===== src/rtl/ps2_keycode_source.sv =====
// PS/2 keyboard front end: deserializes set-2 frames, tracks F0/E0 prefixes and
// presents the currently held movement key as an 8-bit HID-style keycode.
module ps2_keycode_source #(
  parameter int TIMEOUT_CYCLES = 50000
) (
  input  logic       clk,
  input  logic       HardReset,
  input  logic       ps2_clk,
  input  logic       ps2_data,
  output logic [7:0] keycode,
  output logic       key_valid,
  output logic       frame_err
);

  localparam int IDLE_W = $clog2(TIMEOUT_CYCLES + 1);
  localparam logic [IDLE_W-1:0] IDLE_LIMIT = IDLE_W'(TIMEOUT_CYCLES);

  localparam logic [1:0] ST_IDLE    = 2'd0;
  localparam logic [1:0] ST_BRK     = 2'd1;
  localparam logic [1:0] ST_EXT     = 2'd2;
  localparam logic [1:0] ST_EXT_BRK = 2'd3;

  function automatic logic [7:0] xlate(input logic [7:0] sc, input logic ext);
    logic [7:0] r;
    r = 8'h00;
    if (ext) begin
      case (sc)
        8'h75:   r = 8'h1A;
        8'h6B:   r = 8'h04;
        8'h72:   r = 8'h16;
        8'h74:   r = 8'h07;
        default: r = 8'h00;
      endcase
    end else begin
      case (sc)
        8'h1D:   r = 8'h1A;
        8'h1C:   r = 8'h04;
        8'h1B:   r = 8'h16;
        8'h23:   r = 8'h07;
        8'h5A:   r = 8'h28;
        8'h29:   r = 8'h2C;
        default: r = 8'h00;
      endcase
    end
    return r;
  endfunction

  // Keyboard housekeeping bytes that must not disturb the prefix tracker.
  function automatic logic is_ignored(input logic [7:0] sc);
    return (sc == 8'hE1) || (sc == 8'hAA) || (sc == 8'hFA) ||
           (sc == 8'hEE) || (sc == 8'h00) || (sc == 8'hFF);
  endfunction

  logic              pclk_s1_q, pclk_s2_q, pclk_h_q;
  logic              pdat_s1_q, pdat_s2_q;
  logic [3:0]        bitcnt_q, bitcnt_d;
  logic [7:0]        shift_q, shift_d;
  logic              parity_q, parity_d;
  logic [IDLE_W-1:0] idle_q, idle_d;
  logic [1:0]        state_q, state_d;
  logic [7:0]        keycode_q, keycode_d;
  logic              kc_chg_q;
  logic              key_valid_q;
  logic              frame_err_q;

  logic              fall;
  logic              byte_ok;
  logic              err;
  logic              do_make, do_brk, use_ext;
  logic [7:0]        xv;

  assign fall = pclk_h_q & ~pclk_s2_q;

  always_comb begin
    bitcnt_d = bitcnt_q;
    shift_d  = shift_q;
    parity_d = parity_q;
    idle_d   = idle_q;
    byte_ok  = 1'b0;
    err      = 1'b0;
    if (fall) begin
      idle_d = '0;
      case (bitcnt_q)
        4'd0: if (!pdat_s2_q) bitcnt_d = 4'd1;
        4'd1, 4'd2, 4'd3, 4'd4, 4'd5, 4'd6, 4'd7, 4'd8: begin
          shift_d  = {pdat_s2_q, shift_q[7:1]};
          bitcnt_d = bitcnt_q + 4'd1;
        end
        4'd9: begin
          parity_d = pdat_s2_q;
          bitcnt_d = 4'd10;
        end
        4'd10: begin
          bitcnt_d = 4'd0;
          if ((^{shift_q, parity_q}) && pdat_s2_q) byte_ok = 1'b1;
          else                                     err     = 1'b1;
        end
        default: bitcnt_d = 4'd0;
      endcase
    end else if (bitcnt_q != 4'd0) begin
      // An edge in the same cycle wins over the timeout (handled above).
      if (idle_q == IDLE_LIMIT) begin
        bitcnt_d = 4'd0;
        idle_d   = '0;
        err      = 1'b1;
      end else begin
        idle_d = idle_q + 1'b1;
      end
    end else begin
      idle_d = '0;
    end
  end

  always_comb begin
    state_d   = state_q;
    keycode_d = keycode_q;
    do_make   = 1'b0;
    do_brk    = 1'b0;
    use_ext   = 1'b0;
    xv        = 8'h00;
    if (byte_ok) begin
      case (state_q)
        ST_IDLE: begin
          if (shift_q == 8'hF0)      state_d = ST_BRK;
          else if (shift_q == 8'hE0) state_d = ST_EXT;
          else if (!is_ignored(shift_q)) do_make = 1'b1;
        end
        ST_BRK: begin
          do_brk  = 1'b1;
          state_d = ST_IDLE;
        end
        ST_EXT: begin
          if (shift_q == 8'hF0) begin
            state_d = ST_EXT_BRK;
          end else begin
            do_make = 1'b1;
            use_ext = 1'b1;
            state_d = ST_IDLE;
          end
        end
        default: begin
          do_brk  = 1'b1;
          use_ext = 1'b1;
          state_d = ST_IDLE;
        end
      endcase
    end
    xv = xlate(shift_q, use_ext);
    if (do_make && (xv != 8'h00)) keycode_d = xv;
    if (do_brk && (xv != 8'h00) && (xv == keycode_q)) keycode_d = 8'h00;
  end

  always_ff @(posedge clk or posedge HardReset) begin
    if (HardReset) begin
      pclk_s1_q   <= 1'b1;
      pclk_s2_q   <= 1'b1;
      pclk_h_q    <= 1'b1;
      pdat_s1_q   <= 1'b1;
      pdat_s2_q   <= 1'b1;
      bitcnt_q    <= 4'd0;
      shift_q     <= 8'h00;
      parity_q    <= 1'b0;
      idle_q      <= '0;
      state_q     <= ST_IDLE;
      keycode_q   <= 8'h00;
      kc_chg_q    <= 1'b0;
      key_valid_q <= 1'b0;
      frame_err_q <= 1'b0;
    end else begin
      pclk_s1_q   <= ps2_clk;
      pclk_s2_q   <= pclk_s1_q;
      pclk_h_q    <= pclk_s2_q;
      pdat_s1_q   <= ps2_data;
      pdat_s2_q   <= pdat_s1_q;
      bitcnt_q    <= bitcnt_d;
      shift_q     <= shift_d;
      parity_q    <= parity_d;
      idle_q      <= idle_d;
      state_q     <= state_d;
      keycode_q   <= keycode_d;
      // key_valid trails the keycode register change by one cycle.
      kc_chg_q    <= (keycode_d != keycode_q);
      key_valid_q <= kc_chg_q;
      frame_err_q <= err;
    end
  end

  assign keycode   = keycode_q;
  assign key_valid = key_valid_q;
  assign frame_err = frame_err_q;

endmodule


===== config.mk =====
export PLATFORM = ihp-sg13g2
export DESIGN_NAME = ps2_keycode_source
export DESIGN_NICKNAME = d
export VERILOG_FILES = /design/src/rtl/ps2_keycode_source.sv
export SDC_FILE = /design/constraint.sdc
export NUM_CORES = 1
export LEC_CHECK = 0
export BUFFER_PORTS_ARGS = -buffer_cell sg13g2_buf_2
export CORE_MARGIN = 20
export CORE_UTILIZATION = 55
export CTS_BUF_LIST = sg13g2_buf_4 sg13g2_buf_8
export DETAILED_ROUTE_END_ITERATION = 10
export PLACE_DENSITY_LB_ADDON = 0.3
export SYNTH_ARGS = -nofsm -noshare
export SYNTH_HDL_FRONTEND = slang
export SYNTH_SLANG_ARGS = --single-unit

===== constraint.sdc =====
create_clock -name clk -period 2.23 [get_ports clk]
set_input_delay 0.3345 -clock clk [delete_from_list [all_inputs] [get_ports clk]]
set_output_delay 0.3345 -clock clk [all_outputs]
set_load 0.1 [all_outputs]

# Word level (Yosys, flattened, before mapping)
# Cells that the tools add are included.
[totals]
wordCells = 111
ff_bits = 47
[op_classes]
eq_ne = 34
bitwise = 2
n_mux = 35
addsub = 2
reduce_logical = 24
[op_table]
columns = ["op", "n"]
rows = [
  ["$eq A8 B8 Y1 const B", 7],
  ["$mux W16", 3],
  ["$eq A8 B7 Y1 const B", 5],
  ["$pmux W6 S6", 1],
  ["$eq A8 B5 Y1 const B", 3],
  ["$mux W8", 3],
  ["$pmux W5 S4", 1],
  ["$add A16 B1 Y16 const B", 1],
  ["$eq A16 B16 Y1 const B", 1],
  ["$eq A4 B3 Y1 const B", 4],
  ["$eq A8 B6 Y1 const B", 2],
  ["$mux W1", 16],
  ["$mux W4", 4],
  ["$eq A4 B4 Y1 const B", 3],
  ["$pmux W4 S3", 1],
  ["$reduce_xor A9 Y1", 1],
  ["$eq A4 B2 Y1 const B", 2],
  ["$eq A8 B8 Y1", 1],
  ["$logic_not A8 Y1", 1],
  ["$ne A8 B8 Y1", 1],
  ["$reduce_bool A8 Y1", 1],
  ["$reduce_or A8 Y1", 1],
  ["$mux W2", 3],
  ["$ne A3 B3 Y1 const B", 2],
  ["17 further kinds", 29],
]

# Logic depth before layout (Yosys ltp)
# Gate-level depths: netlist of run 1.
[logic_depth]
word_depth = 15
ltp_mapped = 15
ltp_nobuf = 10

# Least setup slack after synthesis of run 1
# Ideal clock, no wire load.
[synth_path]
path_kind = "register to register"
from = "register bitcnt_q[0]"
to = "register kc_chg_q"
stages_incl_launch_ff = 14
setup_slack_ns = 0.366
setup_ns = 0.120
t_arrival_ns = 1.744
period_less_slack_ns = 1.864
path_cell_list = "dfrbpq_1 -> buf_8 -> nand2b_2 -> or4_1 -> buf_4 -> nor4_1 -> mux2_2 -> buf_8 -> mux2_2 -> xor2_1 -> nor4_2 -> a21oi_1 -> or2_1 -> nand4_1"
[synth_between]
elab_chain_len = 10
word_cells_on_any_way = 15
classes_between = "3 x eq/ne; 8 x mux; 4 x reduce/logical"
[synth_rtl]
columns = ["item", "line_no", "source"]
rows = [
  ["start, declared", "56", "logic [3:0] bitcnt_q, bitcnt_d;"],
  ["start signal, assigned", "175", "bitcnt_q <= bitcnt_d;"],
  ["$eq A4 B4 Y1 *", "83", "case (bitcnt_q)"],
  ["$mux W1 *", "83", ""],
  ["$mux W1 *", "81", "if (fall) begin"],
  ["$mux W1", "121", "if (byte_ok) begin"],
  ["$mux W8", "26", "if (ext) begin"],
  ["$reduce_bool A8 Y1", "149, 150", ""],
  ["$logic_and A1 B1 Y1 (on tied branches)", "149, 150", ""],
  ["$mux W8 / $logic_and A1 B1 Y1 (equally long branches)", "149, 150", ""],
  ["$mux W8 *", "150", "if (do_brk && (xv != 8'h00) && (xv == keycode_q)) keycode_d = 8'h00;"],
  ["$ne A8 B8 Y1 *", "182", "kc_chg_q <= (keycode_d != keycode_q);"],
  ["end signal, assigned", "182", ""],
  ["end, declared", "62", "logic kc_chg_q;"],
]
# Mark *: on every way between the ends. The rest lies on a longest branch, timed or not.
# A chain may end at the register's enable or synchronous reset.

# Final worst setup path of run 1
[layout_path]
from = "register bitcnt_q[3]"
to = "register keycode_q[4] (netlist: keycode[4])"
[layout_between]
elab_chain_len = 9
word_cells_on_any_way = 14
classes_between = "2 x eq/ne; 8 x mux; 4 x reduce/logical"
[layout_rtl]
columns = ["item", "line_no", "source"]
rows = [
  ["$eq A4 B4 Y1 *", "83", ""],
  ["$mux W1 *", "83", ""],
  ["$mux W1 *", "81", ""],
  ["$mux W1", "121", ""],
  ["$mux W8", "26", ""],
  ["$reduce_bool A8 Y1", "149, 150", ""],
  ["$logic_and A1 B1 Y1 (on tied branches)", "149, 150", ""],
  ["$mux W8 / $logic_and A1 B1 Y1 (equally long branches)", "149, 150", ""],
  ["$mux W8 *", "150", ""],
  ["via keycode_d[4]", "61", "logic [7:0] keycode_q, keycode_d;"],
  ["end signal, assigned", "180", "keycode_q <= keycode_d;"],
  ["end, declared", "61", ""],
]
# The timed path passes the listed nets; every way through them passes the cells marked *.

==> results.toml, run 1 <==
[run_status]
status = "completed"

[sta]
rsz0062_at_grt = "false"
hold_violations = 0
finalCritPeriodShare = 0.915
worstMarginPinSlew_ps = 302
clock_skew_ps = 6.29
setup_viol = 0
min_period_ps = 2040
finalMaxSlewViolations = 0
fanout_violations = 0
relSlewSlack = 0.879
max_freq_ghz = 0.490
fin_setup_tns_ps = 0

[worst_setup_path]
cp_slowest_cell = "or4_1"
cp.required_ps = 2340
critical-path-top-delay-family = "simple AND/OR/NAND/NOR gates"
r2r_slack_ps = 190
end_kind = "flop"
crit_path_start_kind = "flop"
path_class = "reg2reg"
crit_chain = "nand3b_1, or4_1, nor4_1, mux2_2, buf_2, buf_1, a21o_1, nand2_1, nor4_2, buf_1, nor2_1"
worstPathArrival_ps = 2150
crit_buf_inv = 3
critical-path-max-stage-delay_ps = 270
cp_common_cell = "buf_1"
cp_max_fo = 8

[clocking]
cts_max_level = 3
cts.repair.resized = 0
cts_setup_buffers = 0
numCtsBuffers = 9
clock_sinks = 47
clockBufferDepth = 2
clk_latency_ps = 230
clk_pin_slew_ps = 50
ctsHoldBuffers = 0
cts_tree = "done"
cts-root-buf = "buf_4"

[routing]
firstDrtPassIters = 4
drt_iter0_drc = 162
vias = 2520
drtAntennaViolNets = 0
routed_wl_um = 8550
drc = 0
wl_per_cell_um = 22.1
drt-vias-per-instance = 6.51

[finish]
area_delta_synth_final_pct = 4.53
final_common_cell = "dfrbpq_1"
diodes = 0
fin_nets = 392
layout_common_cells = "dfrbpq_1, nor2_1, nand2_1"
drive_above_1_share = 0.0879
layout.cells.non_filler = 387
post-route-util = 0.605

[yosys]
synth_area_sq_mm = 0.00541
synth_area_per_cell_sq_um = 15.2
syn_inst = 355
synth_cell_types = 33
ys_seq_elements = 47
yosysSeqAreaShare = 0.425
yosysWarningCount = 1
syn-num-nets = 359

[die]
die_h_um = 139
rows = 25
start_util = 0.579
tapCellCount = 0
die_x_um = 139
ios = 14
core_area_sq_mm = 0.00934
die_area_sq_mm = 0.0194

[global_routing]
grt_pass1_vias = 2454
antenna_found_initial = 0
gr-usage-all-layers = 0.0629
grt_pass1_wl_um = 14500
grt_start_max_net_pins = 9
overflow = 0

[placed_design]
dp_cells = 377
dp_hpwl_um = 6610
io_buffers = 13
gp_congestion = 0.471

[flow_run]
cap_violations = 0

[pwr]
peakVddDrop_v = 0.00391
powerDensity_mw_per_mm2 = 412
leakage_nw = 248
total_power_mw = 2.33

[worst_hold_path]
hold_path_class = "reg2reg"
[state kept, by name, summed over array words and instances, names as in the netlist]
signal,cells
bitcnt_q,4
frame_err,1
idle_q,16
kc_chg_q,1
key_valid,1
keycode,8
parity_q,1
pclk_h_q,1
pclk_s1_q,1
pclk_s2_q,1
pdat_s1_q,1
pdat_s2_q,1
shift_q,8
state_q,2
[cells by family after synthesis]
logic type,synth area share
buf+inv,0.0546
simple gates,0.300
xor+xnor,0.0778
flops,0.425
mux,0.0379
compound gates,0.104
[metal layers]
layer	GRT usage	routed length, um
Metal2	0.174	4890
Metal3	0.0880	3370
Metal4	0.000722	283
Metal5	0	4
[synth_stat cells (all sizes together)]
master  number  area [sq um]
buf         17           203
nand2       29           210
xnor2       21           305
nor3        19           172
a221oi       3          43.5
inv         17          92.5
a21oi       19           172
dfrbpq      47          2300
nand3       10          90.7
or3          3          39.9
nor2b        8          72.6
and3         1          12.7
and2         5          45.4
a21o         9           114
or2          7          67.1
xor2         8           116
a22oi        3          32.5
nand3b       8           102
o21ai       22           200
and4         1          14.5
nand4        7          76.2
nor2        42           305
or4          3          43.5
nor4        16           196
mux2        11           205
nand2b      19           178
[area by class of cell]
class / count / area [sq um]
Multi-Input combinational cell: 274 / 2810
Inverter: 17 / 92.5
Clock inverter: 1 / 5.44
Timing Repair Buffer: 39 / 312
Sequential cell: 47 / 2300
Clock buffer: 9 / 131
Fill cell: 514 / 3690
[power breakdown]
part / switching (mW) / total (mW) / internal (mW)
combinational: 0.402 / 0.675 / 0.273
clock: 0.174 / 0.324 / 0.150
sequential: 0.0734 / 1.33 / 1.26
[stage by stage]
stage	setup slack, ps	area, sq um	hold WS [ps]
floorplan	366	5410	184
global placement	319	5520	184
detailed placement	243	5520	184
CTS	224	5660	196
global route	50.4	5660	190
finish	189	5660	193
[final timing paths]
| check | start | to | cells past startpoint |
|---|---|---|---|
| max | bitcnt_q[3] | keycode[4] | 11 |
| min | kc_chg_q | key_valid | 0 |
| max reg2reg | bitcnt_q[3] | keycode[4] | 11 |
| min reg2reg | kc_chg_q | key_valid | 0 |
| max in group asynchronous | HardReset | shift_q[4] | 5 |
| min in group asynchronous | HardReset | bitcnt_q[2] | 2 |
Power figures use the tool's default switching activity.
==> inputs of run 2 (changes only) <==
CELL_PAD_IN_SITES_DETAIL_PLACEMENT = 0   (was default)
CELL_PAD_IN_SITES_GLOBAL_PLACEMENT = 1   (was default)
CORE_UTILIZATION = 40   (was 55)
==> results.toml, run 2 (synthesized netlist as in run 1, its figures left out) <==
[sta]
fanout_violations = 0
min_period_ps = 1990
rsz0062_at_grt = "false"
finalMaxSlewViolations = 0
finalCritPeriodShare = 0.892
max_freq_ghz = 0.503
relSlewSlack = 0.871
worstMarginPinSlew_ps = 322
clock_skew_ps = 6.64
fin_setup_tns_ps = 0
setup_viol = 0
finalHoldWorstSlack_ps = 196
hold_violations = 0

[die]
core_area_sq_mm = 0.0132
rows = 30
die_area_sq_mm = 0.0244
tapCellCount = 0
die_x_um = 156
ios = 14
start_util = 0.411
die_h_um = 156

[clocking]
cts.repair.resized = 0
cts_tree = "done"
cts_max_level = 3
cts-root-buf = "buf_4"
cts_setup_buffers = 0
clockBufferDepth = 2
ctsHoldBuffers = 0
clk_latency_ps = 230
clk_pin_slew_ps = 50
numCtsBuffers = 9
clock_sinks = 47

[routing]
firstDrtPassIters = 4
routed_wl_um = 8900
drt_iter0_drc = 114
drc = 0
drt-vias-per-instance = 6.47
vias = 2485
wl_per_cell_um = 23.2
drtAntennaViolNets = 0

[run_status]
status = "completed"

[pwr]
powerDensity_mw_per_mm2 = 416
leakage_nw = 491
p_sw_mw = 0.664
seqPwrFrac = 0.573
p_comb_frac = 0.285
p_clk_frac = 0.141
swShare = 0.283
peakVddDrop_v = 0.00483
intPower_mw = 1.68

[worst_setup_path]
worstPathArrival_ps = 2100
crit_path_start_kind = "flop"
crit_chain = "nand3b_1, or4_1, nor4_1, mux2_2, buf_1, mux2_2, xor2_1, nor4_2, buf_1, nor2_1"
cp_max_fo = 8
critical-path-max-stage-delay_ps = 280
cp.required_ps = 2340
path_class = "reg2reg"
end_kind = "flop"
cp_slowest_cell = "or4_1"

[global_routing]
antenna_found_initial = 0
gr-usage-all-layers = 0.0519
grt_pass1_wl_um = 14700
grt_start_max_net_pins = 9
grt_pass1_vias = 2481
overflow = 0

[finish]
largest_reg_flops = 16
top_register = "idle_q"
area_delta_synth_final_pct = 4.09
drive_above_1_share = 0.0859
n_fill_cell = 811
fin_nets = 389
layout_common_cells = "dfrbpq_1, nor2_1, nand2_1"
final_common_cell = "dfrbpq_1"
diodes = 0
layout.cells.non_filler = 384

[placed_design]
gp_congestion = 0.471
dp_hpwl_um = 6840
io_buffers = 13
dp_cells = 374

[worst_hold_path]
hold_path_class = "reg2reg"

[flow_run]
cap_violations = 0
run 2: cell count changes in the layout (fill, tap and decap cells not counted), sizes merged:
cell	previous run	this run
buf	48	45
run 2: power by group through the flow:
stage          combinational, mW  sequential, mW  clock [mW]
2_1_floorplan              0.572            1.32           0
3_3_place_gp               0.652            1.36           0
3_5_place_dp               0.661            1.36           0
4_1_cts                    0.664            1.34       0.343
5_1_grt                    0.737            1.35       0.378
6_report                   0.667            1.34       0.331
run 2: per-stage QoR:
step           power (mW)  setup slack [ps]  instance area, sq um  utilization
2_1_floorplan        1.89               366                  5410            -
3_3_place_gp         2.01               326                  5500        0.417
3_5_place_dp         2.02               267                  5500        0.417
4_1_cts              2.35               254                  5630        0.428
5_1_grt              2.47              87.9                  5630        0.428
6_report             2.34               241                  5630        0.428
run 2: worst paths after layout:
kind | from | endpoint | slack (ps) | depth (start not counted)
max in group asynchronous | HardReset | idle_q[7] | 1260 | 5
setup reg to reg | bitcnt_q[3] | keycode[4] | 240 | 10
hold / removal | pclk_s1_q | pclk_s2_q | 200 | 0
setup / recovery | bitcnt_q[3] | keycode[4] | 240 | 10
min in group asynchronous | HardReset | keycode[6] | 370 | 2
hold reg to reg | pclk_s1_q | pclk_s2_q | 200 | 0
run 2: critical path: cells and delay by family, from the launching register on:
family | cells | cell delay, ps
buffers and inverters | 2 | 300
multiplexers | 2 | 390
flip-flops | 1 | 250
XOR/XNOR | 1 | 120
AND/OR/NAND/NOR | 5 | 810
run 2: metal layers:
metal   track usage  up-vias  wire length, um
Metal3       0.0760       52             3690
Metal1            -     1316                -
Metal4     0.000950        0              271
Metal2        0.138     1117             4930
Metal5            0        -                0
run 2: final cells by class:
class | instances | area [sq um] | area share
clock buffer | 9 | 131 | 0.0232
timing repair buffer | 36 | 288 | 0.0512
clock inverter | 1 | 5.44 | 0.000966
sequential | 47 | 2300 | 0.409
multi-input combinational | 274 | 2810 | 0.500
inverter | 17 | 92.5 | 0.0164
==> inputs of run 3 (changes only) <==
CORE_ASPECT_RATIO = 2   (was default)
==> results.toml, run 3 (synthesized netlist as in run 1, its figures left out) <==
[sta]
finalCritPeriodShare = 0.902
finalMaxSlewViolations = 0
relSlewSlack = 0.860
setup_viol = 0
min_period_ps = 2010
hold_violations = 0
fin_setup_tns_ps = 0
rsz0062_at_grt = "false"
clock_skew_ps = 2.83
worstMarginPinSlew_ps = 350
fanout_violations = 0
max_freq_ghz = 0.497

[worst_setup_path]
r2r-end = "keycode[4]"
critical-path-top-delay-family = "simple AND/OR/NAND/NOR gates"
r2r_slack_ps = 220
cp_slowest_cell = "or4_1"
crit_chain = "nand3b_1, or4_1, nor4_1, mux2_2, buf_2, mux2_2, xor2_1, nor4_2, buf_1, nor2_1"
worstPathArrival_ps = 2070
r2r_start = "bitcnt_q[3]"
cp_common_cell = "mux2_2"
crit_start = "bitcnt_q[3]"
endpoint = "keycode[4]"
crit_path_start_kind = "flop"
end_kind = "flop"
rr_worst_depth = 10
cp_max_fo = 8
critical-path-max-stage-delay_ps = 280
crit_buf_inv = 2
path_class = "reg2reg"
cp.depth = 10
cp.required_ps = 2290

[finish]
fin_nets = 391
design_area_sq_mm = 0.00573
layout_common_cells = "dfrbpq_1, nor2_1, nand2_1"
drive_above_1_share = 0.0907
area_delta_synth_final_pct = 5.93
largest_reg_flops = 16
diodes = 0
top_register = "idle_q"
final_common_cell = "dfrbpq_1"

[placed_design]
dp_hpwl_um = 8050
placed_area_sq_mm = 0.00552
gp_congestion = 0.465
io_buffers = 13

[routing]
vias = 2625
drt_iter0_drc = 129
drc = 0
routed_wl_um = 10000
drt-vias-per-instance = 6.80
wl_per_cell_um = 25.9
firstDrtPassIters = 5
drtAntennaViolNets = 0

[global_routing]
gr-usage-all-layers = 0.0589
antenna_found_initial = 0
overflow = 0
grt_pass1_wl_um = 16000
grt_pass1_vias = 2491
grt_start_max_net_pins = 9

[die]
die_h_um = 205
die_x_um = 122
core_area_sq_mm = 0.0130
ios = 14
tapCellCount = 0
rows = 42
start_util = 0.415
die_area_sq_mm = 0.0250

[pwr]
powerDensity_mw_per_mm2 = 446
peakVddDrop_v = 0.00393
leakage_nw = 473
intPower_mw = 1.85
p_sw_mw = 0.708
p_clk_frac = 0.198
swShare = 0.277
p_comb_frac = 0.275
seqPwrFrac = 0.528

[clocking]
numCtsBuffers = 9
cts_tree = "done"
cts-root-buf = "buf_8"
clockBufferDepth = 2
cts.repair.resized = 0
cts_max_level = 3
clk_pin_slew_ps = 30
clock_sinks = 47
ctsHoldBuffers = 0
cts_setup_buffers = 0
clk_latency_ps = 180

[worst_hold_path]
hold_path_class = "reg2reg"

[run_status]
status = "completed"

[flow_run]
cap_violations = 0
-- run 3: changes by cell type in the layout (fill, tap and decap cells not counted) --
| cell | delta |
|---|---|
| buf_4 | -9 |
| buf_8 | +9 |
| buf_2 | +2 |
-- run 3: stage by stage --
stage	utilization	instances	hold WS (ps)	setup WS, ps	power [mW]
floorplan	-	355	184	366	1.89
global placement	0.423	376	187	254	2.05
detailed placement	0.423	376	186	226	2.06
CTS	0.440	386	194	223	2.57
global route	0.440	386	200	63.4	2.70
finish	0.440	386	197	218	2.56
-- run 3: worst min-delay path by stage --
| stage | slack, ps | cells past startpoint | endpoint | start |
|---|---|---|---|---|
| floorplan | 180 | 0 | key_valid | kc_chg_q |
| detailed placement | 190 | 0 | pdat_s2_q | pdat_s1_q |
| global route | 200 | 0 | pclk_s2_q | pclk_s1_q |
| CTS | 190 | 0 | pdat_s2_q | pdat_s1_q |
| finish | 200 | 0 | pdat_s2_q | pdat_s1_q |
| global placement | 190 | 0 | pdat_s2_q | pdat_s1_q |
-- run 3: layout make-up --
class	count	area, sq um
timing repair buffer	38	307
sequential	47	2300
clock inverter	1	5.44
clock buffer	9	212
inverter	17	92.5
fill	830	7300
multi-input combinational	274	2810
-- run 3: power by group through the flow --
stage / Sequential (mW) / Clock, mW / Combinational (mW)
6_report: 1.35 / 0.506 / 0.702
4_1_cts: 1.35 / 0.518 / 0.702
3_3_place_gp: 1.35 / 0 / 0.694
2_1_floorplan: 1.32 / 0 / 0.572
5_1_grt: 1.36 / 0.550 / 0.783
3_5_place_dp: 1.36 / 0 / 0.699
-- run 3: per-layer routing --
layer   vias up  wire, um  GRT usage  share of wire
Metal3       74      3230     0.0685           0.32
Metal2     1228      6240      0.176           0.62
Metal1     1323         -          -              -
Metal5        -         0          0              0
Metal4        0       518    0.00110          0.052
